===== config.mk =====
export PLATFORM = ihp-sg13g2
export DESIGN_NAME = kbd_scan_fifo
export DESIGN_NICKNAME = d
export VERILOG_FILES = /design/src/rtl/kbd_scan_fifo_pkg.sv /design/src/rtl/kbd_scan_fifo_ps2_rx.sv /design/src/rtl/kbd_scan_fifo.sv
export SDC_FILE = /design/constraint.sdc
export NUM_CORES = 1
export LEC_CHECK = 0
export BUFFER_PORTS_ARGS = -buffer_cell sg13g2_buf_2
export CAP_MARGIN = 0
export CORE_UTILIZATION = 55
export DETAILED_ROUTE_END_ITERATION = 16
export GPL_TIMING_DRIVEN = 0
export PLACE_DENSITY = 0.75
export SLEW_MARGIN = 20
export SYNTH_ARGS = -nofsm -noshare
export SYNTH_HDL_FRONTEND = slang
export SYNTH_SLANG_ARGS = --single-unit

===== constraint.sdc =====
create_clock -name clock -period 1.8 [get_ports clock]
set_input_delay 0.27 -clock clock [delete_from_list [all_inputs] [get_ports clock]]
set_output_delay 0.27 -clock clock [all_outputs]
set_load 0.005 [all_outputs]

===== src/rtl/kbd_scan_fifo_pkg.sv =====
// Shared types and constants for the PS/2 keyboard front end.
// Combinational definitions only: no latency, no flow control.
package kbd_scan_fifo_pkg;

  typedef struct packed {
    logic       ext;
    logic       brk;
    logic [7:0] code;
  } kbd_event_t;

  typedef enum logic [1:0] {
    ST_IDLE,
    ST_E0,
    ST_F0,
    ST_E0F0
  } pfx_state_t;

  localparam logic [7:0] PS2_PREFIX_EXT = 8'hE0;
  localparam logic [7:0] PS2_PREFIX_BRK = 8'hF0;
  localparam int         KBD_VALID_BIT  = 15;
  localparam int         KBD_OVF_BIT    = 14;

  function automatic logic odd_parity_ok(input logic [7:0] dat, input logic par);
    return ^{dat, par};
  endfunction

endpackage


===== src/rtl/kbd_scan_fifo_ps2_rx.sv =====
// PS/2 deserialiser: byte_rdy pulses one cycle after the synchronised stop-bit fall; no backpressure.
// KBD_PARITY_CHECK_EN: drop odd-parity failures and pulse par_err instead of byte_rdy.
module kbd_scan_fifo_ps2_rx
  import kbd_scan_fifo_pkg::*;
#(
  parameter int TIMEOUT_CYCLES = 2000
) (
  input  logic       clock,
  input  logic       reset,
  input  logic       ps2_clk,
  input  logic       ps2_data,
  output logic       byte_rdy,
  output logic [7:0] byte_dat,
  output logic       par_err
);

  localparam int TW = $clog2(TIMEOUT_CYCLES + 1);

  logic [2:0]    clk_sync_q, clk_sync_d;
  logic [1:0]    dat_sync_q, dat_sync_d;
  logic [3:0]    cnt_q, cnt_d;
  logic [7:0]    shift_q, shift_d;
  logic [TW-1:0] to_q, to_d;
  logic          byte_rdy_q, byte_rdy_d;
  logic          par_err_q, par_err_d;
`ifdef KBD_PARITY_CHECK_EN
  logic          par_q, par_d;
`endif
  logic          fall;
  logic          din;

  always_comb begin
    clk_sync_d = {clk_sync_q[1:0], ps2_clk};
    dat_sync_d = {dat_sync_q[0], ps2_data};
    fall       = clk_sync_q[2] & ~clk_sync_q[1];
    din        = dat_sync_q[1];
    cnt_d      = cnt_q;
    shift_d    = shift_q;
    to_d       = to_q;
    byte_rdy_d = 1'b0;
    par_err_d  = 1'b0;
`ifdef KBD_PARITY_CHECK_EN
    par_d      = par_q;
`endif
    if (fall) begin
      to_d = '0;
      if (cnt_q == 4'd0) begin
        if (!din) cnt_d = 4'd1;
      end else if (cnt_q <= 4'd8) begin
        shift_d = {din, shift_q[7:1]};
        cnt_d   = cnt_q + 4'd1;
      end else if (cnt_q == 4'd9) begin
`ifdef KBD_PARITY_CHECK_EN
        par_d = din;
`endif
        cnt_d = 4'd10;
      end else begin
        cnt_d = 4'd0;
        if (din) begin
`ifdef KBD_PARITY_CHECK_EN
          if (odd_parity_ok(shift_q, par_q)) byte_rdy_d = 1'b1;
          else                               par_err_d  = 1'b1;
`else
          byte_rdy_d = 1'b1;
`endif
        end
      end
    end else if (cnt_q != 4'd0) begin
      // A stalled partial frame is abandoned so the next start bit resyncs.
      if (to_q == TW'(TIMEOUT_CYCLES)) begin
        cnt_d = 4'd0;
        to_d  = '0;
      end else begin
        to_d = to_q + TW'(1);
      end
    end else begin
      to_d = '0;
    end
  end

  always_ff @(posedge clock or negedge reset) begin
    if (!reset) begin
      clk_sync_q <= 3'b111;
      dat_sync_q <= 2'b11;
      cnt_q      <= '0;
      shift_q    <= '0;
      to_q       <= '0;
      byte_rdy_q <= 1'b0;
      par_err_q  <= 1'b0;
`ifdef KBD_PARITY_CHECK_EN
      par_q      <= 1'b0;
`endif
    end else begin
      clk_sync_q <= clk_sync_d;
      dat_sync_q <= dat_sync_d;
      cnt_q      <= cnt_d;
      shift_q    <= shift_d;
      to_q       <= to_d;
      byte_rdy_q <= byte_rdy_d;
      par_err_q  <= par_err_d;
`ifdef KBD_PARITY_CHECK_EN
      par_q      <= par_d;
`endif
    end
  end

  assign byte_rdy = byte_rdy_q;
  assign byte_dat = shift_q;
  assign par_err  = par_err_q;

endmodule


===== src/rtl/kbd_scan_fifo.sv =====
// PS/2 key-event FIFO: key_valid two cycles after the stop-bit fall; full FIFO drops pushes and sets ovf.
// KBD_PARITY_CHECK_EN: parity failures also set ovf.
module kbd_scan_fifo
  import kbd_scan_fifo_pkg::*;
#(
  parameter int DEPTH          = 16,
  parameter int TIMEOUT_CYCLES = 2000
) (
  input  logic        clock,
  input  logic        reset,
  input  logic        ps2_clk,
  input  logic        ps2_data,
  input  logic        rd_en,
  input  logic        clr_ovf,
  output logic [15:0] key_data,
  output logic        key_valid,
  output logic        ovf
);

  localparam int AW = $clog2(DEPTH);

  logic       byte_rdy;
  logic [7:0] byte_dat;
  logic       par_err;

  kbd_scan_fifo_ps2_rx #(.TIMEOUT_CYCLES(TIMEOUT_CYCLES)) u_rx (
    .clock    (clock),
    .reset    (reset),
    .ps2_clk  (ps2_clk),
    .ps2_data (ps2_data),
    .byte_rdy (byte_rdy),
    .byte_dat (byte_dat),
    .par_err  (par_err)
  );

  pfx_state_t state_q, state_d;
  logic       push;
  kbd_event_t push_ev;

  always_comb begin
    state_d = state_q;
    push    = 1'b0;
    push_ev = '0;
    if (byte_rdy) begin
      case (state_q)
        ST_IDLE: begin
          if (byte_dat == PS2_PREFIX_EXT)      state_d = ST_E0;
          else if (byte_dat == PS2_PREFIX_BRK) state_d = ST_F0;
          else begin
            push    = 1'b1;
            push_ev = '{ext: 1'b0, brk: 1'b0, code: byte_dat};
          end
        end
        ST_E0: begin
          if (byte_dat == PS2_PREFIX_BRK) state_d = ST_E0F0;
          else if (byte_dat != PS2_PREFIX_EXT) begin
            push    = 1'b1;
            push_ev = '{ext: 1'b1, brk: 1'b0, code: byte_dat};
            state_d = ST_IDLE;
          end
        end
        ST_F0: begin
          push    = 1'b1;
          push_ev = '{ext: 1'b0, brk: 1'b1, code: byte_dat};
          state_d = ST_IDLE;
        end
        default: begin
          push    = 1'b1;
          push_ev = '{ext: 1'b1, brk: 1'b1, code: byte_dat};
          state_d = ST_IDLE;
        end
      endcase
    end
  end

  logic [AW:0] wr_q, wr_d, rd_q, rd_d;
  kbd_event_t  mem_q [DEPTH];
  kbd_event_t  mem_d [DEPTH];
  logic        ovf_q, ovf_d;
  logic        empty, full, pop_ok, push_ok, drop;
  kbd_event_t  head;

  always_comb begin
    empty   = (wr_q == rd_q);
    full    = (wr_q[AW] != rd_q[AW]) && (wr_q[AW-1:0] == rd_q[AW-1:0]);
    pop_ok  = rd_en & ~empty;
    // A same-cycle pop frees the slot, so a push into a full FIFO still lands.
    push_ok = push & (~full | pop_ok);
    drop    = push & full & ~pop_ok;
    mem_d   = mem_q;
    if (push_ok) mem_d[wr_q[AW-1:0]] = push_ev;
    wr_d    = wr_q + (AW+1)'(push_ok);
    rd_d    = rd_q + (AW+1)'(pop_ok);
    if (drop | par_err) ovf_d = 1'b1;
    else if (clr_ovf)   ovf_d = 1'b0;
    else                ovf_d = ovf_q;
    head    = empty ? '0 : mem_q[rd_q[AW-1:0]];
  end

  always_ff @(posedge clock or negedge reset) begin
    if (!reset) begin
      state_q <= ST_IDLE;
      wr_q    <= '0;
      rd_q    <= '0;
      ovf_q   <= 1'b0;
      for (int i = 0; i < DEPTH; i++) mem_q[i] <= '0;
    end else begin
      state_q <= state_d;
      wr_q    <= wr_d;
      rd_q    <= rd_d;
      ovf_q   <= ovf_d;
      mem_q   <= mem_d;
    end
  end

  always_comb begin
    key_data                = '0;
    key_data[KBD_VALID_BIT] = ~empty;
    key_data[KBD_OVF_BIT]   = ovf_q;
    key_data[9:0]           = head;
  end

  assign key_valid = ~empty;
  assign ovf       = ovf_q;

endmodule


===== ihp-sg13g2_excerpts/config.mk =====
# Excerpt of ihp-sg13g2/config.mk
# A value set with ?= is a default, which the design's own settings replace.
export DONT_USE_CELLS += \
sg13g2_lgcp_1 \
sg13g2_sighold \
sg13g2_slgcp_1 \
sg13g2_dfrbp_2
export IO_PLACER_V ?= Metal2
export IO_PLACER_H ?= Metal3
export MIN_ROUTING_LAYER    ?= Metal2
export MAX_ROUTING_LAYER    ?= Metal5

===== ihp-sg13g2_excerpts/tech.lef =====
# Excerpt of ihp-sg13g2/lef/sg13g2_tech.lef
LAYER Metal1
  TYPE ROUTING ;
  DIRECTION HORIZONTAL ;
  PITCH 0.42 ;
  WIDTH 0.16 ;
END Metal1
LAYER Metal2
  TYPE ROUTING ;
  DIRECTION VERTICAL ;
  PITCH 0.48 ;
  WIDTH 0.20 ;
END Metal2
LAYER Metal3
  TYPE ROUTING ;
  DIRECTION HORIZONTAL ;
  PITCH 0.42 ;
  WIDTH 0.20 ;
END Metal3
LAYER Metal4
  TYPE ROUTING ;
  DIRECTION VERTICAL ;
  PITCH 0.48 ;
  WIDTH 0.20 ;
END Metal4
LAYER Metal5
  TYPE ROUTING ;
  DIRECTION HORIZONTAL ;
  PITCH 0.42 ;
  WIDTH 0.20 ;
END Metal5
# Excerpt of ihp-sg13g2/lef/sg13g2_stdcell.lef
SITE CoreSite
  CLASS CORE ;
  SIZE 0.48 BY 3.78 ;
END CoreSite

===== ihp-sg13g2_excerpts/setRC.tcl =====
# Excerpt of ihp-sg13g2/setRC.tcl
# kohm/um and pF/um, for estimates until the routed wires are extracted.
set_layer_rc -layer Metal2 -resistance 2.53519E-03 -capacitance 1.69121E-04
set_layer_rc -layer Metal3 -resistance 1.54329E-03 -capacitance 1.82832E-04
set_layer_rc -layer Metal4 -resistance 6.31424E-04 -capacitance 1.66454E-04
set_layer_rc -layer Metal5 -resistance 6.84051E-04 -capacitance 8.57431E-05
set_wire_rc -signal -resistance 2.07259E-03 -capacitance 1.73072E-04
set_wire_rc -clock -resistance 2.48603E-03 -capacitance 1.44812E-04

===== ihp-sg13g2_excerpts/cells.lib =====
/* An excerpt, not the whole library; the values are those that the flow read. Cells: for some kinds
   of gate, the type with the most instances after synthesis of run 1. It also covers part of the
   worst setup path after synthesis of run 1. Some of that path's arcs have their delay table, with
   only the index points near the path's slews and loads. Of an arc's conditions, only those that
   set its delay on the path are kept. Other cells, attributes and tables are omitted. */
/* ihp-sg13g2/lib/sg13g2_stdcell_typ_1p20V_25C.lib */
library (sg13g2_stdcell_typ_1p20V_25C) {
  delay_model : table_lookup;
  capacitive_load_unit (1,pf);
  leakage_power_unit : "1pW";
  time_unit : "1ns";
  voltage_unit : "1V";
  nom_temperature : 25;
  nom_voltage : 1.2;
  operating_conditions (sg13g2_stdcell_typ_1p20V_25C) {
    process : 1;
    temperature : 25;
    voltage : 1.2;
  }
  lu_table_template (TIMING_DELAY_7x7ds1) {
    variable_1 : input_net_transition;
    variable_2 : total_output_net_capacitance;
  }
  cell (sg13g2_a21oi_1) {
    area : 9.072;
    pin (Y) {
      direction : "output";
      function : "!((A1*A2)+B1)";
      max_capacitance : 0.3;
      timing () {
        related_pin : "A2";
        timing_sense : negative_unate;
        timing_type : combinational;
        cell_fall (TIMING_DELAY_7x7ds1) {
          index_1 ("0.0186, 0.0966");
          index_2 ("0.001, 0.0234, 0.039");
          values ( \
            "0.0437264, 0.138243, 0.202253", \
            "0.0725252, 0.175583, 0.240124" \
          );
        }
      }
    }
    pin (A1) {
      direction : "input";
      capacitance : 0.00301392;
    }
    pin (A2) {
      direction : "input";
      capacitance : 0.00304949;
    }
    pin (B1) {
      direction : "input";
      capacitance : 0.00287829;
    }
  }
  cell (sg13g2_a22oi_1) {
    area : 10.8486;
    cell_leakage_power : 138.865;
    pin (Y) {
      direction : "output";
      function : "!((A1*A2)+(B1*B2))";
      max_capacitance : 0.3;
    }
    pin (A1) {
      direction : "input";
      capacitance : 0.00310361;
    }
    pin (A2) {
      direction : "input";
      capacitance : 0.00309569;
    }
    pin (B1) {
      direction : "input";
      capacitance : 0.00303787;
    }
    pin (B2) {
      direction : "input";
      capacitance : 0.00301539;
    }
  }
  cell (sg13g2_buf_1) {
    area : 7.2576;
    cell_leakage_power : 110.317;
    pin (X) {
      direction : "output";
      function : "A";
      max_capacitance : 0.3;
      timing () {
        related_pin : "A";
        timing_sense : positive_unate;
        timing_type : combinational;
        cell_rise (TIMING_DELAY_7x7ds1) {
          index_1 ("0.0186, 0.0966");
          index_2 ("0.0648, 0.108, 0.18");
          values ( \
            "0.230819, 0.350969, 0.551218", \
            "0.26469, 0.385024, 0.585176" \
          );
        }
      }
    }
    pin (A) {
      direction : "input";
      capacitance : 0.00226339;
    }
  }
  cell (sg13g2_buf_8) {
    area : 23.5872;
    pin (X) {
      direction : "output";
      function : "A";
      max_capacitance : 2.4;
      timing () {
        related_pin : "A";
        timing_sense : positive_unate;
        timing_type : combinational;
        cell_rise (TIMING_DELAY_7x7ds1) {
          index_1 ("0.0186, 0.0966, 0.174");
          index_2 ("0.001, 0.1872, 0.312");
          values ( \
            "0.0558704, 0.128711, 0.172578", \
            "0.0936785, 0.167695, 0.211413", \
            "0.118276, 0.194256, 0.23788" \
          );
        }
      }
    }
    pin (A) {
      direction : "input";
      capacitance : 0.00856578;
    }
  }
  cell (sg13g2_dfrbpq_1) {
    area : 48.9888;
    cell_leakage_power : 510.516;
    pin (Q) {
      direction : "output";
      function : "IQ";
      max_capacitance : 0.3;
      timing () {
        related_pin : "CLK";
        timing_sense : non_unate;
        timing_type : rising_edge;
        cell_rise (TIMING_DELAY_7x7ds1) {
          index_1 ("0.0186, 0.0966, 0.174");
          index_2 ("0.001, 0.0234");
          values ( \
            "0.156312, 0.221556", \
            "0.193883, 0.259702", \
            "0.219552, 0.28525" \
          );
        }
      }
    }
    pin (CLK) {
      direction : "input";
      capacitance : 0.00276968;
    }
    pin (D) {
      direction : "input";
      capacitance : 0.00141962;
    }
    pin (RESET_B) {
      direction : "input";
      capacitance : 0.00508666;
    }
    ff (IQ,IQN) {
      clear : "RESET_B'";
      clocked_on : "CLK";
      next_state : "D";
    }
  }
  cell (sg13g2_mux2_1) {
    area : 18.144;
    cell_leakage_power : 246.339;
    pin (X) {
      direction : "output";
      function : "(!S*A0)+(S*A1)";
      max_capacitance : 0.3;
    }
    pin (A0) {
      direction : "input";
      capacitance : 0.00278055;
    }
    pin (A1) {
      direction : "input";
      capacitance : 0.00288461;
    }
    pin (S) {
      direction : "input";
      capacitance : 0.00505031;
    }
  }
  cell (sg13g2_mux4_1) {
    area : 38.1024;
    pin (X) {
      direction : "output";
      function : "(A0*(!S0*!S1))+(A1*(S0*!S1))+(A2*(!S0*S1))+(A3*(S0*S1))";
      max_capacitance : 0.3;
      timing () {
        related_pin : "S0";
        timing_sense : negative_unate;
        timing_type : combinational;
        when : "(A2 * !A3 * S1)";
        cell_fall (TIMING_DELAY_7x7ds1) {
          index_1 ("0.3294, 0.6408");
          index_2 ("0.001, 0.0234");
          values ( \
            "0.296848, 0.377372", \
            "0.352369, 0.433161" \
          );
        }
      }
    }
    pin (A0) {
      direction : "input";
      capacitance : 0.0027824;
    }
    pin (A1) {
      direction : "input";
      capacitance : 0.00275974;
    }
    pin (A2) {
      direction : "input";
      capacitance : 0.00278105;
    }
    pin (A3) {
      direction : "input";
      capacitance : 0.00284281;
    }
    pin (S0) {
      direction : "input";
      capacitance : 0.00824878;
    }
    pin (S1) {
      direction : "input";
      capacitance : 0.00501805;
    }
  }
  cell (sg13g2_nor2_1) {
    area : 7.2576;
    cell_leakage_power : 82.9235;
    pin (Y) {
      direction : "output";
      function : "!(A+B)";
      max_capacitance : 0.3;
    }
    pin (A) {
      direction : "input";
      capacitance : 0.00304068;
    }
    pin (B) {
      direction : "input";
      capacitance : 0.00291906;
    }
  }
}

# --- Use of the excerpt's cells after synthesis of run 1 ---
synth_cell_usage:
  columns: ["cell", "count", "area_um2"]
  rows:
  - ["dfrbpq_1", 202, 9895.7]
  - ["mux2_1", 165, 2993.8]
  - ["buf_1", 45, 326.6]
  - ["mux4_1", 40, 1524.1]
  - ["a22oi_1", 23, 249.5]
  - ["nor2_1", 23, 166.9]
  - ["a21oi_1", 14, 127.0]
  - ["buf_8", 3, 70.8]
  - ["types not in the excerpt (19)", 156, 1527.7]
  - ["all cells", 671, 16882.1]

# --- Worst setup path after synthesis of run 1, arc by arc ---
# No wires, ideal clock.
synth_launch:
  path_type: "reg2out"
  launch_clock_arrival_ns: 0.0000
synth_path_arcs:
  columns: ["cell", "arc", "edges", "input_transition_ns", "fanout", "load_cap_pF", "arc_delay_ns"]
  rows:
  - ["dfrbpq_1", "CLK to Q", "rise to rise", 0.0000, 1, 0.0087, 0.1698]
  - ["buf_8", "A to X", "rise to rise", 0.0467, 8, 0.0445, 0.0866]
  - ["buf_1", "A to X", "rise to rise", 0.0365, 10, 0.0983, 0.3318]
  - ["mux4_1", "S0 to X", "rise to fall", 0.4060, 1, 0.0030, 0.3179]
  - ["a22oi_1", "A2 to Y", "fall to rise", 0.0467, 1, 0.0031, 0.0846]
  - ["a21oi_1", "A2 to Y", "rise to fall", 0.0706, 1, 0.0050, 0.0808]
synth_capture:
  arrival_ns: 1.0715
  required_time_ns: 1.5300
  setup_slack_ns: 0.4585

==> results of run 1 <==
==> final cells by class <==
type                       count  area (sq um)  share of cell area, %
timing repair buffer         113          1160                   5.95
tie                            4          29.0                  0.149
multi-input combinational    378          6260                   32.0
clock buffer                  34          1430                   7.33
inverter                      16          87.1                  0.446
buffer                        71           680                   3.48
sequential                   202          9900                   50.6
==> through the flow <==
stage          power, mW  setup slack, ps  area [sq um]
2_1_floorplan       8.61              459         16900
3_3_place_gp        9.23            -1070         17100
3_5_place_dp        9.42             -325         17700
4_1_cts             13.3             1.02         19400
5_1_grt             13.7         -0.00133         19500
6_report            13.4             77.7         19500
==> per-layer routing <==
| layer | up-vias | track usage [%] |
|---|---|---|
| Metal2 | 2863 | 24.5 |
| Metal5 | - | 0 |
| Metal4 | 2 | 0.800 |
| Metal3 | 150 | 15.9 |
| Metal1 | 2911 | - |
==> state kept, by name (all words and copies together), names as in the netlist <==
| name | count |
|---|---|
| u_rx.byte_rdy | 1 |
| ovf | 1 |
| u_rx.dat_sync_q | 2 |
| u_rx.byte_dat | 8 |
| mem_q | 160 |
| state_q | 2 |
| u_rx.cnt_q | 4 |
| rd_q | 5 |
| u_rx.to_q | 11 |
| u_rx.clk_sync_q | 3 |
| wr_q | 5 |
==> logic make-up after synthesis <==
family / share of synthesized area [%]
AND/OR/NAND/NOR: 5.26
AO/OA/AOI/OAI: 2.75
other: 0.0430
buffers and inverters: 4.43
multiplexers: 26.8
flip-flops: 58.6
XOR/XNOR: 2.15
==> placed cells by master (no fill, tap or decap), drive strengths merged <==
| cell type | synthesis | layout |
|---|---|---|
| or2 | 1 | 1 |
| tielo | 1 | 4 |
| nor4 | 3 | 3 |
| xor2 | 12 | 12 |
| buf | 74 | 218 |
| nand3 | 22 | 22 |
| nand2b | 8 | 8 |
| nand3b | 1 | 1 |
| nand4 | 9 | 9 |
| dfrbpq | 202 | 202 |
| nand2 | 18 | 18 |
| nor2 | 23 | 23 |
| o21ai | 8 | 8 |
| nor3 | 5 | 5 |
| mux4 | 40 | 40 |
| mux2 | 165 | 165 |
| nor2b | 3 | 3 |
| a21oi | 14 | 14 |
| a221oi | 1 | 1 |
| xnor2 | 13 | 13 |
| and2 | 9 | 9 |
| a22oi | 23 | 23 |
| inv | 16 | 16 |
==> path summary, 6_finish.rpt <==
| kind | to | slack [ps] | cells after the start |
|---|---|---|---|
| max | mem_q[126] | 80 | 12 |
| min | u_rx.dat_sync_q[0] | 80 | 2 |
| max reg2reg | mem_q[126] | 80 | 12 |
| min reg2reg | u_rx.dat_sync_q[1] | 190 | 0 |
| max in group asynchronous | u_rx.clk_sync_q[1] | 770 | 5 |
| min in group asynchronous | mem_q[63] | 480 | 3 |
==> repair_timing <==
action,in CTS,in global routing
setup endpoints to repair,139,130
setup buffers,1,8
pin swaps,4,4
resized for setup,59,27
==> power groups by stage <==
| stage | combinational, mW | sequential, mW | clock (mW) |
|---|---|---|---|
| 2_1_floorplan | 1.99 | 6.62 | 0 |
| 3_3_place_gp | 2.55 | 6.67 | 0 |
| 3_5_place_dp | 2.77 | 6.65 | 0 |
| 4_1_cts | 2.88 | 6.61 | 3.83 |
| 5_1_grt | 3.09 | 6.63 | 3.98 |
| 6_report | 2.95 | 6.61 | 3.84 |
==> summary.md, run 1 <==
| Metric | Value |
|---|---|
| Outcome | `finished clean` |
| Synth unique cells | `27` |
| Hold Buf Count CTS | `0` |
| DRT Wirelength | `33,400 microns` |
| Worst EP required | `1970 ps` |
| Finish-stage setup viols | `0` |
| Post-synth top cells | `202 x dfrbpq_1, 165 x mux2_1, 45 x buf_1` |
| Synth-to-Final Area Change | `15.8%` |
| Dpl cells | `778` |
| Max-fanout violation count | `0` |
| Clk pin slew, worst setup/hold paths | `30 ps` |
| CTS buffer count | `31` |
| Initial antenna violation count | `0` |
| Vias in the first global route | `6,442` |
| Hold Crit Class | `input port to flop` |
| Final #Nets | `823` |
| Worst min-delay path startpoint | `ps2_data` |
| Critical Path Start Type | `flop` |
| Leakage power | `794 nW` |
| Slew margin rel. | `88.5%` |
| Clock Latency Late Sink | `300 ps` |
| Final Instance Count excl. Fillers | `818` |
| Die ar. | `44,200 sq um` |
| Wl on Metal2 | `17,000 microns` |
| Chip width | `210 microns` |
| Peak supply drop | `7.14 mV` |
| CP max-delay cell | `dfrbpq_1` |
| Period utilization | `95.7%` |
| Root Buffer | `buf_8` |
| Setup Skew | `8.09 ps` |
| Max-cap check violation count | `0` |
| Post-DRT Antenna Nets | `0` |
| Final Slew Violations | `0` |
| Top cells by area, synth | `dfrbpq_1 59%, mux2_1 18%, mux4_1 9.0%` |
| Mapped cell area | `16,900 sq um` |
| Top Ports | `24` |
| Setup_tns | `0 ps` |
| Final core occ | `65.8%` |
| Rows | `45` |
| Sequential power share | `49.3%` |
| Largest net degree at the start of global routing | `9` |
| Core ar. | `29,700 sq um` |
| Clk sinks | `202` |
| Crit Path Max Fanout | `8` |
| DIE HEIGHT | `210 microns` |
| Worst hold margin | `80.3 ps` |
| Area leader, netlist | `dfrbpq_1` |
| Tapcells | `0` |
| Power Density | `686 nW/um^2` |
| Int Pwr | `10.6 mW` |
| Yosys reg bits | `202` |
| Critical path cell sequence | `buf_2 > buf_2 > inv_1 > nor4_2 > a221oi_1 > buf_1 > buf_2 > buf_2 > nand3_1 > buf_2 > buf_8 > mux2_1` |
| Clock power share | `28.7%` |
| Synthesized area per cell | `25.2 sq um` |
| CTS tree | `built` |
| WL/cell | `40.8 microns` |
| Worst path buffer plus inverter count | `8` |
| CP Capture Type | `flop` |
| Register area share after synthesis | `58.6%` |
| 1st-pass router iterations | `5` |
| Share of cells above drive strength 1 | `15.9%` |
| Final min period | `1720 ps` |
| WL Metal3 | `14,900 microns` |
| Port buffer count | `19` |
| Vias | `5,926` |
| GRT Util Overall | `10.0%` |
| Diodes inserted | `0` |
| Routability cong. | `0.482` |
| Worst r2r src | `u_rx.byte_dat[7]` |
| Highest Signal Layer | `Metal5` |
| FILL cells | `1,271` |
| Slowest Stage Delay on Critical Path | `180 ps` |
| Initial Util | `56.8%` |
| Fmax | `581 MHz` |
| Drt drc | `0` |
| Crit. Startpoint | `u_rx.byte_dat[7]` |
| Metal4 routed WL | `1360 microns` |
| Max clock buf depth | `3` |
| Starting DRT DRC Count | `375` |
| Delay-heaviest family, CP | `buffers and inverters` |
| Critical path data arrival time | `1890 ps` |
| Part of the power in combinational logic | `22.0%` |
| Yosys top cell area share | `58.6%` |
| NetSw | `2.81 mW` |
| Detailed placement HPWL | `24,800 microns` |
| Final Hold Viols | `0` |
| Global route overflow | `0` |
| Synth warnings | `1` |
| Vias per inst | `7.24` |
| Mapped Cells | `671` |
| Depth of the CTS H-tree | `2` |
| First-pass GRT wire length | `50,300 microns` |
| Kind of critical path | `flop to flop` |
| Main synth FF type | `dfrbpq_1` |
| Switching Share | `21.0%` |
| Most used cell along the critical path | `buf_2` |
| Actual slew at the worst max-slew pin | `289 ps` |
| Most frequent cell after synthesis | `dfrbpq_1` |
No activity file was read; power rests on OpenSTA's default activity.
==> run 2: changes to the inputs <==
Settings changed: CELL_PAD_IN_SITES_DETAIL_PLACEMENT set to 1, CELL_PAD_IN_SITES_GLOBAL_PLACEMENT set to 1, CORE_UTILIZATION 55 to 53, PLACE_DENSITY 0.75 to 0.82, RECOVER_POWER set to 50.
==> run 2 against run 1 <==
Compared with the run above:
- the flow now finishes with violations (negative setup slack)
- combinational power grew 6%
- maximum frequency fell by 6.7%
- design area rose by 1.9%
- sequential cell count did not move
- worst setup slack got worse by 120 ps
- non-clock buffer count is 12 higher
- cell count increased by 1.5%
- sequential power about the same
- sequential share of layout area shrank 0.95 points
- count of clock-buffer cells in the layout unchanged
- critical path type unchanged
==> summary.md, run 2 (synthesized netlist as in run 1, its figures left out) <==
| Metric | Value |
|---|---|
| Outcome | `finished, violations left (was finished clean)` |
| Failing checks | `negative setup slack` |
| Largest net degree at the start of global routing | `9 (unchanged)` |
| Tapcells | `0 (unchanged)` |
| Final Cell Area | `19,900 sq um (was 19,500 sq um)` |
| Commonest non-fill, non-tap cell in the layout | `dfrbpq_1 (unchanged)` |
| Final Slew Violations | `0 (unchanged)` |
| Fmax | `542 MHz (was 581 MHz)` |
| CTS buffer count | `31 (unchanged)` |
| Die ar. | `45,600 sq um (was 44,200 sq um)` |
| Synth-to-Final Area Change | `18.0% (was 15.8%)` |
| Finish-stage setup viols | `1 (was 0)` |
| Top Ports | `24 (unchanged)` |
| Commonest non-fill, non-tap cells in the layout | `201 x dfrbpq_1, 165 x mux2_1, 100 x buf_1, 47 x buf_2, 40 x mux4_1 (was 201 x dfrbpq_1, 165 x mux2_1, 94 x buf_1, 54 x buf_2, 40 x mux4_1)` |
| WL/cell | `46.2 microns (was 40.8 microns)` |
| Leakage power | `782 nW (was 794 nW)` |
| 1st-pass router iterations | `4 (was 5)` |
| DIE HEIGHT | `213 microns (was 210 microns)` |
| Setup Skew | `14.6 ps (was 8.09 ps)` |
| CP max-delay cell | `dfrbpq_1 (unchanged)` |
| Power Density | `684 nW/um^2 (was 686 nW/um^2)` |
| Clk pin slew, worst setup/hold paths | `30 ps (about the same)` |
| GRT Util Overall | `10.6% (was 10.0%)` |
| Global route overflow | `0 (unchanged)` |
| Largest register FFs | `160 (unchanged)` |
| Critical path cell sequence | `buf_8 > buf_8 > xor2_1 > nor4_2 > buf_2 > a221oi_1 > buf_2 > buf_8 > nand4_1 > buf_1 > buf_1 > buf_1 > buf_1 > buf_2 > mux2_1 (was buf_2 > buf_2 > inv_1 > nor4_2 > a221oi_1 > buf_1 > buf_2 > buf_2 > nand3_1 > buf_2 > buf_8 > mux2_1)` |
| Final #Nets | `835 (was 823)` |
| DRT Wirelength | `38,300 microns (was 33,400 microns)` |
| Placed Area | `17,700 sq um (unchanged)` |
| Crit Path Max Fanout | `8 (unchanged)` |
| Hold Buf Count CTS | `0 (unchanged)` |
| Post-route setup slack | `-46.3 ps (was 77.7 ps)` |
| Initial antenna violation count | `0 (unchanged)` |
| Share of cells above drive strength 1 | `16.5% (was 15.9%)` |
| Setup_tns | `-46.3 ps (was 0 ps)` |
| Chip width | `213 microns (was 210 microns)` |
| Diodes inserted | `0 (unchanged)` |
| Hold Crit Class | `input port to flop (unchanged)` |
| Depth of the CTS H-tree | `2 (unchanged)` |
| RSZ-0062 raised after global routing | `true` |
| Critical path data arrival time | `2030 ps (was 1890 ps)` |
| Post-DRT Antenna Nets | `0 (unchanged)` |
| Clock Latency Late Sink | `300 ps (about the same)` |
| CTS tree | `built (unchanged)` |
| Period utilization | `103% (was 95.7%)` |
| Starting DRT DRC Count | `442 (was 375)` |
| Detailed placement HPWL | `26,400 microns (was 24,800 microns)` |
| Worst EP required | `1980 ps (was 1970 ps)` |
| Critical Path Start Type | `flop (unchanged)` |
| Rows | `46 (was 45)` |
| Initial Util | `54.5% (was 56.8%)` |
| Vias per inst | `7.53 (was 7.24)` |
| Root Buffer | `buf_8 (unchanged)` |
| Drt drc | `0 (unchanged)` |
| Actual slew at the worst max-slew pin | `292 ps (was 289 ps)` |
| Max clock buf depth | `3 (unchanged)` |
| Vias in the first global route | `6,730 (was 6,442)` |
| Slowest Stage Delay on Critical Path | `200 ps (was 180 ps)` |
| CP Capture Type | `flop (unchanged)` |
| Port buffer count | `19 (unchanged)` |
| Peak supply drop | `5.79 mV (was 7.14 mV)` |
| Core ar. | `31,000 sq um (was 29,700 sq um)` |
| Worst path buffer plus inverter count | `10 (was 8)` |
| Reg with most FFs | `mem_q (unchanged)` |
| Kind of critical path | `flop to flop (unchanged)` |
| Delay-heaviest family, CP | `buffers and inverters (unchanged)` |
| First-pass GRT wire length | `54,500 microns (was 50,300 microns)` |
| Final min period | `1850 ps (was 1720 ps)` |
| Final Hold Viols | `0 (unchanged)` |
| Max-cap check violation count | `0 (unchanged)` |
| Slew margin rel. | `88.4% (was 88.5%)` |
| Routability cong. | `0.464 (was 0.482)` |
| Clk sinks | `202 (unchanged)` |
| Max-fanout violation count | `0 (unchanged)` |
| Most used cell along the critical path | `buf_1 (was buf_2)` |
| Vias | `6,250 (was 5,926)` |
## run 2: changes by cell type in the layout (fill, tap and decap cells not counted), moves of 2 or more
cell and delta:
buf_8 +15, buf_2 -7, buf_1 +6, buf_4 -4, a21oi_1 -2, a21oi_2 +2
buf_16 +2
## run 2: metrics by stage
| step | cells | power, mW | hold WS, ps | utilization, % | setup slack (ps) |
|---|---|---|---|---|---|
| 4_1_cts | 821 | 13.4 | 70.5 | 62.9 | -25.6 |
| 6_report | 830 | 13.6 | 84.3 | 64.3 | -46.3 |
| 2_1_floorplan | 674 | 8.61 | 184 | - | 459 |
| 5_1_grt | 830 | 14.0 | 63.1 | 64.3 | -121 |
| 3_5_place_dp | 778 | 9.43 | 185 | 57.1 | -390 |
| 3_3_place_gp | 693 | 9.23 | 185 | 55.2 | -1080 |
## run 2: worst paths after layout
check                                   start                  to  slack [ps]  cells past startpoint
max                                   wr_q[3]            mem_q[7]         -50                     15
min                                   ps2_clk  u_rx.clk_sync_q[0]          80                      2
max reg2reg                           wr_q[3]            mem_q[7]         -50                     15
min reg2reg                u_rx.clk_sync_q[0]  u_rx.clk_sync_q[1]         190                      0
max in group asynchronous               reset          mem_q[114]         540                      6
min in group asynchronous               reset       u_rx.cnt_q[1]         460                      3
## run 2: layout make-up
| type | count | area [sq um] |
|---|---|---|
| multi-input combinational | 378 | 6270 |
| inverter | 16 | 87.1 |
| fill | 1585 | 11000 |
| buffer | 70 | 755 |
| sequential | 202 | 9900 |
| clock buffer | 34 | 1430 |
| tie | 4 | 29.0 |
| timing repair buffer | 126 | 1460 |
## run 2: repair_timing
action / in CTS / in global routing
resized for setup: 73 / 55
pin swaps: 3 / 10
endpoints found under the setup margin: 154 / 142
setup buffers: 11 / 11
## run 2: worst reg2reg max path: cells and delay by family (launching register included)
kind / cells / stage delay (ps)
AOI/OAI and AO/OA: 1 / 190
xor gates and xnor gates: 1 / 120
buffers and inverters: 10 / 870
DFF: 1 / 200
muxes: 1 / 130
and+or+nand+nor: 2 / 230
## run 2: per-layer routing
metal | wire [microns] | GRT usage, %
Metal2 | 20400 | 26.6
Metal3 | 16500 | 16.8
Metal4 | 1460 | 0.155
Metal5 | 0 | 0.0232
## run 2: power breakdown
part | internal (mW) | switching [mW]
Combinational | 1.69 | 1.45
Clock | 2.53 | 1.34
Sequential | 6.49 | 0.129
Total | 10.7 | 2.91
==> run 3: changes to the inputs <==
Settings changed: SYNTH_HIERARCHICAL set to 1.
==> run 3 against run 2 <==
Compared with the run above:
- the flow now finishes without violations
- area after synthesis up 0.16%
- sequential share of layout area grew 0.58 points
- critical path depth fell by 3
- via count is 0.26% higher
- sequential cell count stayed put
- clock skew shrank 8.4 ps
- global-route usage increased by 0.31 points
==> summary.md, run 3 <==
| Metric | Value |
|---|---|
| Final Slew Violations | `0 (unchanged)` |
| FILL cells | `1,608 (was 1,585)` |
| Diodes inserted | `0 (unchanged)` |
| Most used cell along the critical path | `buf_2 (was buf_1)` |
| Peak supply drop | `8.66 mV (was 5.79 mV)` |
| CTS tree | `built (unchanged)` |
| Delay-heaviest family, CP | `buffers and inverters (unchanged)` |
| Vias in the first global route | `6,635 (was 6,730)` |
| Global route overflow | `0 (unchanged)` |
| Synth-to-Final Area Change | `16.5% (was 18.0%)` |
| Clock Latency Late Sink | `300 ps (about the same)` |
| Hold Crit Class | `input port to flop (unchanged)` |
| Most frequent cell after synthesis | `dfrbpq_1 (unchanged)` |
| Share of cells above drive strength 1 | `16.3% (was 16.5%)` |
| Max-cap check violation count | `0 (unchanged)` |
| Mapped Cells | `662 (was 671)` |
| Rows | `46 (unchanged)` |
| Hold depth | `2 (unchanged)` |
| Clk pin slew, worst setup/hold paths | `30 ps (about the same)` |
| Chip width | `214 microns (was 213 microns)` |
| CP Capture Type | `flop (unchanged)` |
| Reg2Reg Depth | `12 (was 15)` |
| DRT Wirelength | `37,700 microns (was 38,300 microns)` |
| Critical Path Start Type | `flop (unchanged)` |
| Yosys top cell area share | `58.5% (was 58.6%)` |
| Post-synth top cells | `202 x dfrbpq_1, 169 x mux2_1, 42 x buf_1 (was 202 x dfrbpq_1, 165 x mux2_1, 45 x buf_1)` |
| Die ar. | `45,600 sq um (about the same)` |
| Slowest Stage Delay on Critical Path | `200 ps (about the same)` |
| Hold Buf Count CTS | `0 (unchanged)` |
| Drt drc | `0 (unchanged)` |
| Mapped cell area | `16,900 sq um (about the same)` |
| Port buffer count | `19 (unchanged)` |
| Actual slew at the worst max-slew pin | `260 ps (was 292 ps)` |
| Synth warnings | `4 (was 1)` |
| Post-DRT Antenna Nets | `0 (unchanged)` |
| Commonest non-fill, non-tap cells in the layout | `201 x dfrbpq_1, 169 x mux2_1, 86 x buf_1, 49 x buf_2, 41 x mux4_1 (was 201 x dfrbpq_1, 165 x mux2_1, 100 x buf_1, 47 x buf_2, 40 x mux4_1)` |
| Core ar. | `31,000 sq um (unchanged)` |
| Vias per inst | `7.78 (was 7.53)` |
| Critical path depth | `12 (was 15)` |
| Critical path cell sequence | `buf_8 > xor2_1 > nor4_2 > buf_2 > a221oi_1 > buf_2 > buf_2 > buf_2 > nand3_1 > buf_2 > buf_8 > mux2_1 (was buf_8 > buf_8 > xor2_1 > nor4_2 > buf_2 > a221oi_1 > buf_2 > buf_8 > nand4_1 > buf_1 > buf_1 > buf_1 > buf_1 > buf_2 > mux2_1)` |
| Dpl cells | `765 (was 778)` |
| CTS buffer count | `31 (unchanged)` |
| Main synth FF type | `dfrbpq_1 (unchanged)` |
| Outcome | `finished clean (was finished, violations left)` |
| Synth unique cells | `29 (was 27)` |
| Largest net degree at the start of global routing | `9 (unchanged)` |
| Yosys reg bits | `202 (unchanged)` |
| Fmax | `561 MHz (was 542 MHz)` |
| Power Total | `13.5 mW (was 13.6 mW)` |
| WL/cell | `46.8 microns (was 46.2 microns)` |
| Initial antenna violation count | `0 (unchanged)` |
| Depth of the CTS H-tree | `2 (unchanged)` |
| Worst r2r src | `rd_q[0] (was wr_q[3])` |
| Register area share after synthesis | `58.5% (was 58.6%)` |
| GRT Util Overall | `10.9% (was 10.6%)` |
| Worst R2R Setup Slack | `20 ps (was -50 ps)` |
| Reg2reg end | `mem_q[150] (was mem_q[7])` |
| Worst path buffer plus inverter count | `7 (was 10)` |
| Leakage power | `787 nW (was 782 nW)` |
| Top cells by area, synth | `dfrbpq_1 59%, mux2_1 18%, mux4_1 9.2% (was dfrbpq_1 59%, mux2_1 18%, mux4_1 9.0%)` |
| Detailed placement HPWL | `27,000 microns (was 26,400 microns)` |
| Tapcells | `0 (unchanged)` |
| Synthesized area per cell | `25.5 sq um (was 25.2 sq um)` |
| Crit Path Max Fanout | `8 (unchanged)` |
| Commonest non-fill, non-tap cell in the layout | `dfrbpq_1 (unchanged)` |
| Worst min-delay path startpoint | `ps2_data (was ps2_clk)` |
| Max-fanout violation count | `0 (unchanged)` |
| Final Instance Count excl. Fillers | `805 (was 830)` |
| DIE HEIGHT | `214 microns (was 213 microns)` |
| Setup Skew | `6.23 ps (was 14.6 ps)` |
| Critical path data arrival time | `1960 ps (was 2030 ps)` |
| 1st-pass router iterations | `4 (unchanged)` |
| Routability cong. | `0.468 (was 0.464)` |
| Initial Util | `54.6% (was 54.5%)` |
| Worst EP required | `1980 ps (about the same)` |
| Reg with most FFs | `mem_q (unchanged)` |
| Vias | `6,266 (was 6,250)` |
| Power Density | `684 nW/um^2 (about the same)` |
| CP max-delay cell | `dfrbpq_1 (unchanged)` |
| Clk sinks | `202 (unchanged)` |
| Max clock buf depth | `3 (unchanged)` |
| Root Buffer | `buf_8 (unchanged)` |
| Largest register FFs | `160 (unchanged)` |
| Period utilization | `99.0% (was 103%)` |
| Final #Nets | `810 (was 835)` |
| Slew margin rel. | `89.6% (was 88.4%)` |
| Final Hold Viols | `0 (unchanged)` |
| Hold endpoint | `u_rx/dat_sync_q[0] (was u_rx.clk_sync_q[0])` |
| First-pass GRT wire length | `55,200 microns (was 54,500 microns)` |
| Finish-stage setup viols | `0 (was 1)` |
| Final min period | `1780 ps (was 1850 ps)` |
| Kind of critical path | `flop to flop (unchanged)` |
| Starting DRT DRC Count | `413 (was 442)` |
| Top Ports | `24 (unchanged)` |
| Area leader, netlist | `dfrbpq_1 (unchanged)` |
## run 3: repair_timing
| item | CTS | global route |
|---|---|---|
| endpoints found under the setup margin | 129 | 138 |
| resized for setup | 69 | 39 |
| setup buffers | 4 | 3 |
| pin swaps | 5 | 4 |
## run 3: worst max path at each step
stage               startpoint     endpoint  slack, ps
floorplan              rd_q[0]  key_data[1]        480
CTS                    rd_q[0]  key_data[4]       -0.2
global route           rd_q[1]   mem_q[150]        -40
finish                 rd_q[0]   mem_q[150]         20
detailed placement     rd_q[1]     mem_q[2]       -260
global placement         reset    mem_q[67]      -1030
## run 3: cells by family (layout without fill, tap and decap cells)
family / after synthesis / in the layout / share of synthesized area, %
compound gates: 41 / 41 / 2.51
other cells: 2 / 5 / 0.0858
flops: 202 / 202 / 58.5
xor+xnor: 25 / 25 / 2.15
simple gates: 99 / 99 / 5.30
buf+inv: 83 / 223 / 4.07
mux: 210 / 210 / 27.4
## run 3: stage by stage
| step | hold WS [ps] | setup TNS (ps) | instance area (sq um) | setup WS, ps | util, % |
|---|---|---|---|---|---|
| 6_report | 79.3 | 0 | 19700 | 18.2 | 63.6 |
| 5_1_grt | 40.6 | -488 | 19700 | -43.0 | 63.6 |
| 4_1_cts | 55.2 | -0.220 | 19400 | -0.220 | 62.8 |
| 3_5_place_dp | 186 | -16340 | 17700 | -257 | 57.1 |
| 3_3_place_gp | 185 | -199070 | 17100 | -1030 | 55.2 |
| 2_1_floorplan | 184 | 0 | 16900 | 476 | - |
## run 3: power by group
group | internal [mW] | total [mW] | switching (mW)
sequential | 6.44 | 6.60 | 0.162
clock | 2.53 | 3.87 | 1.34
combinational | 1.67 | 3.00 | 1.33
## run 3: layer usage
metal,global-route usage [%],share of wire [%],wire (microns)
Metal5,0,0.18,68
Metal4,0.678,4.1,1540
Metal3,15.7,40,15100
Metal2,28.9,56,21000
## run 3: layout make-up
type / count / area [sq um] / area share, %
plain buffers: 66 / 673 / 3.42
clock buffers: 34 / 1430 / 7.28
tie cells: 5 / 36.3 / 0.184
flip-flops and latches: 202 / 9900 / 50.3
repair buffers: 107 / 1220 / 6.18
multi-input cells: 375 / 6350 / 32.2
inverters: 16 / 87.1 / 0.442
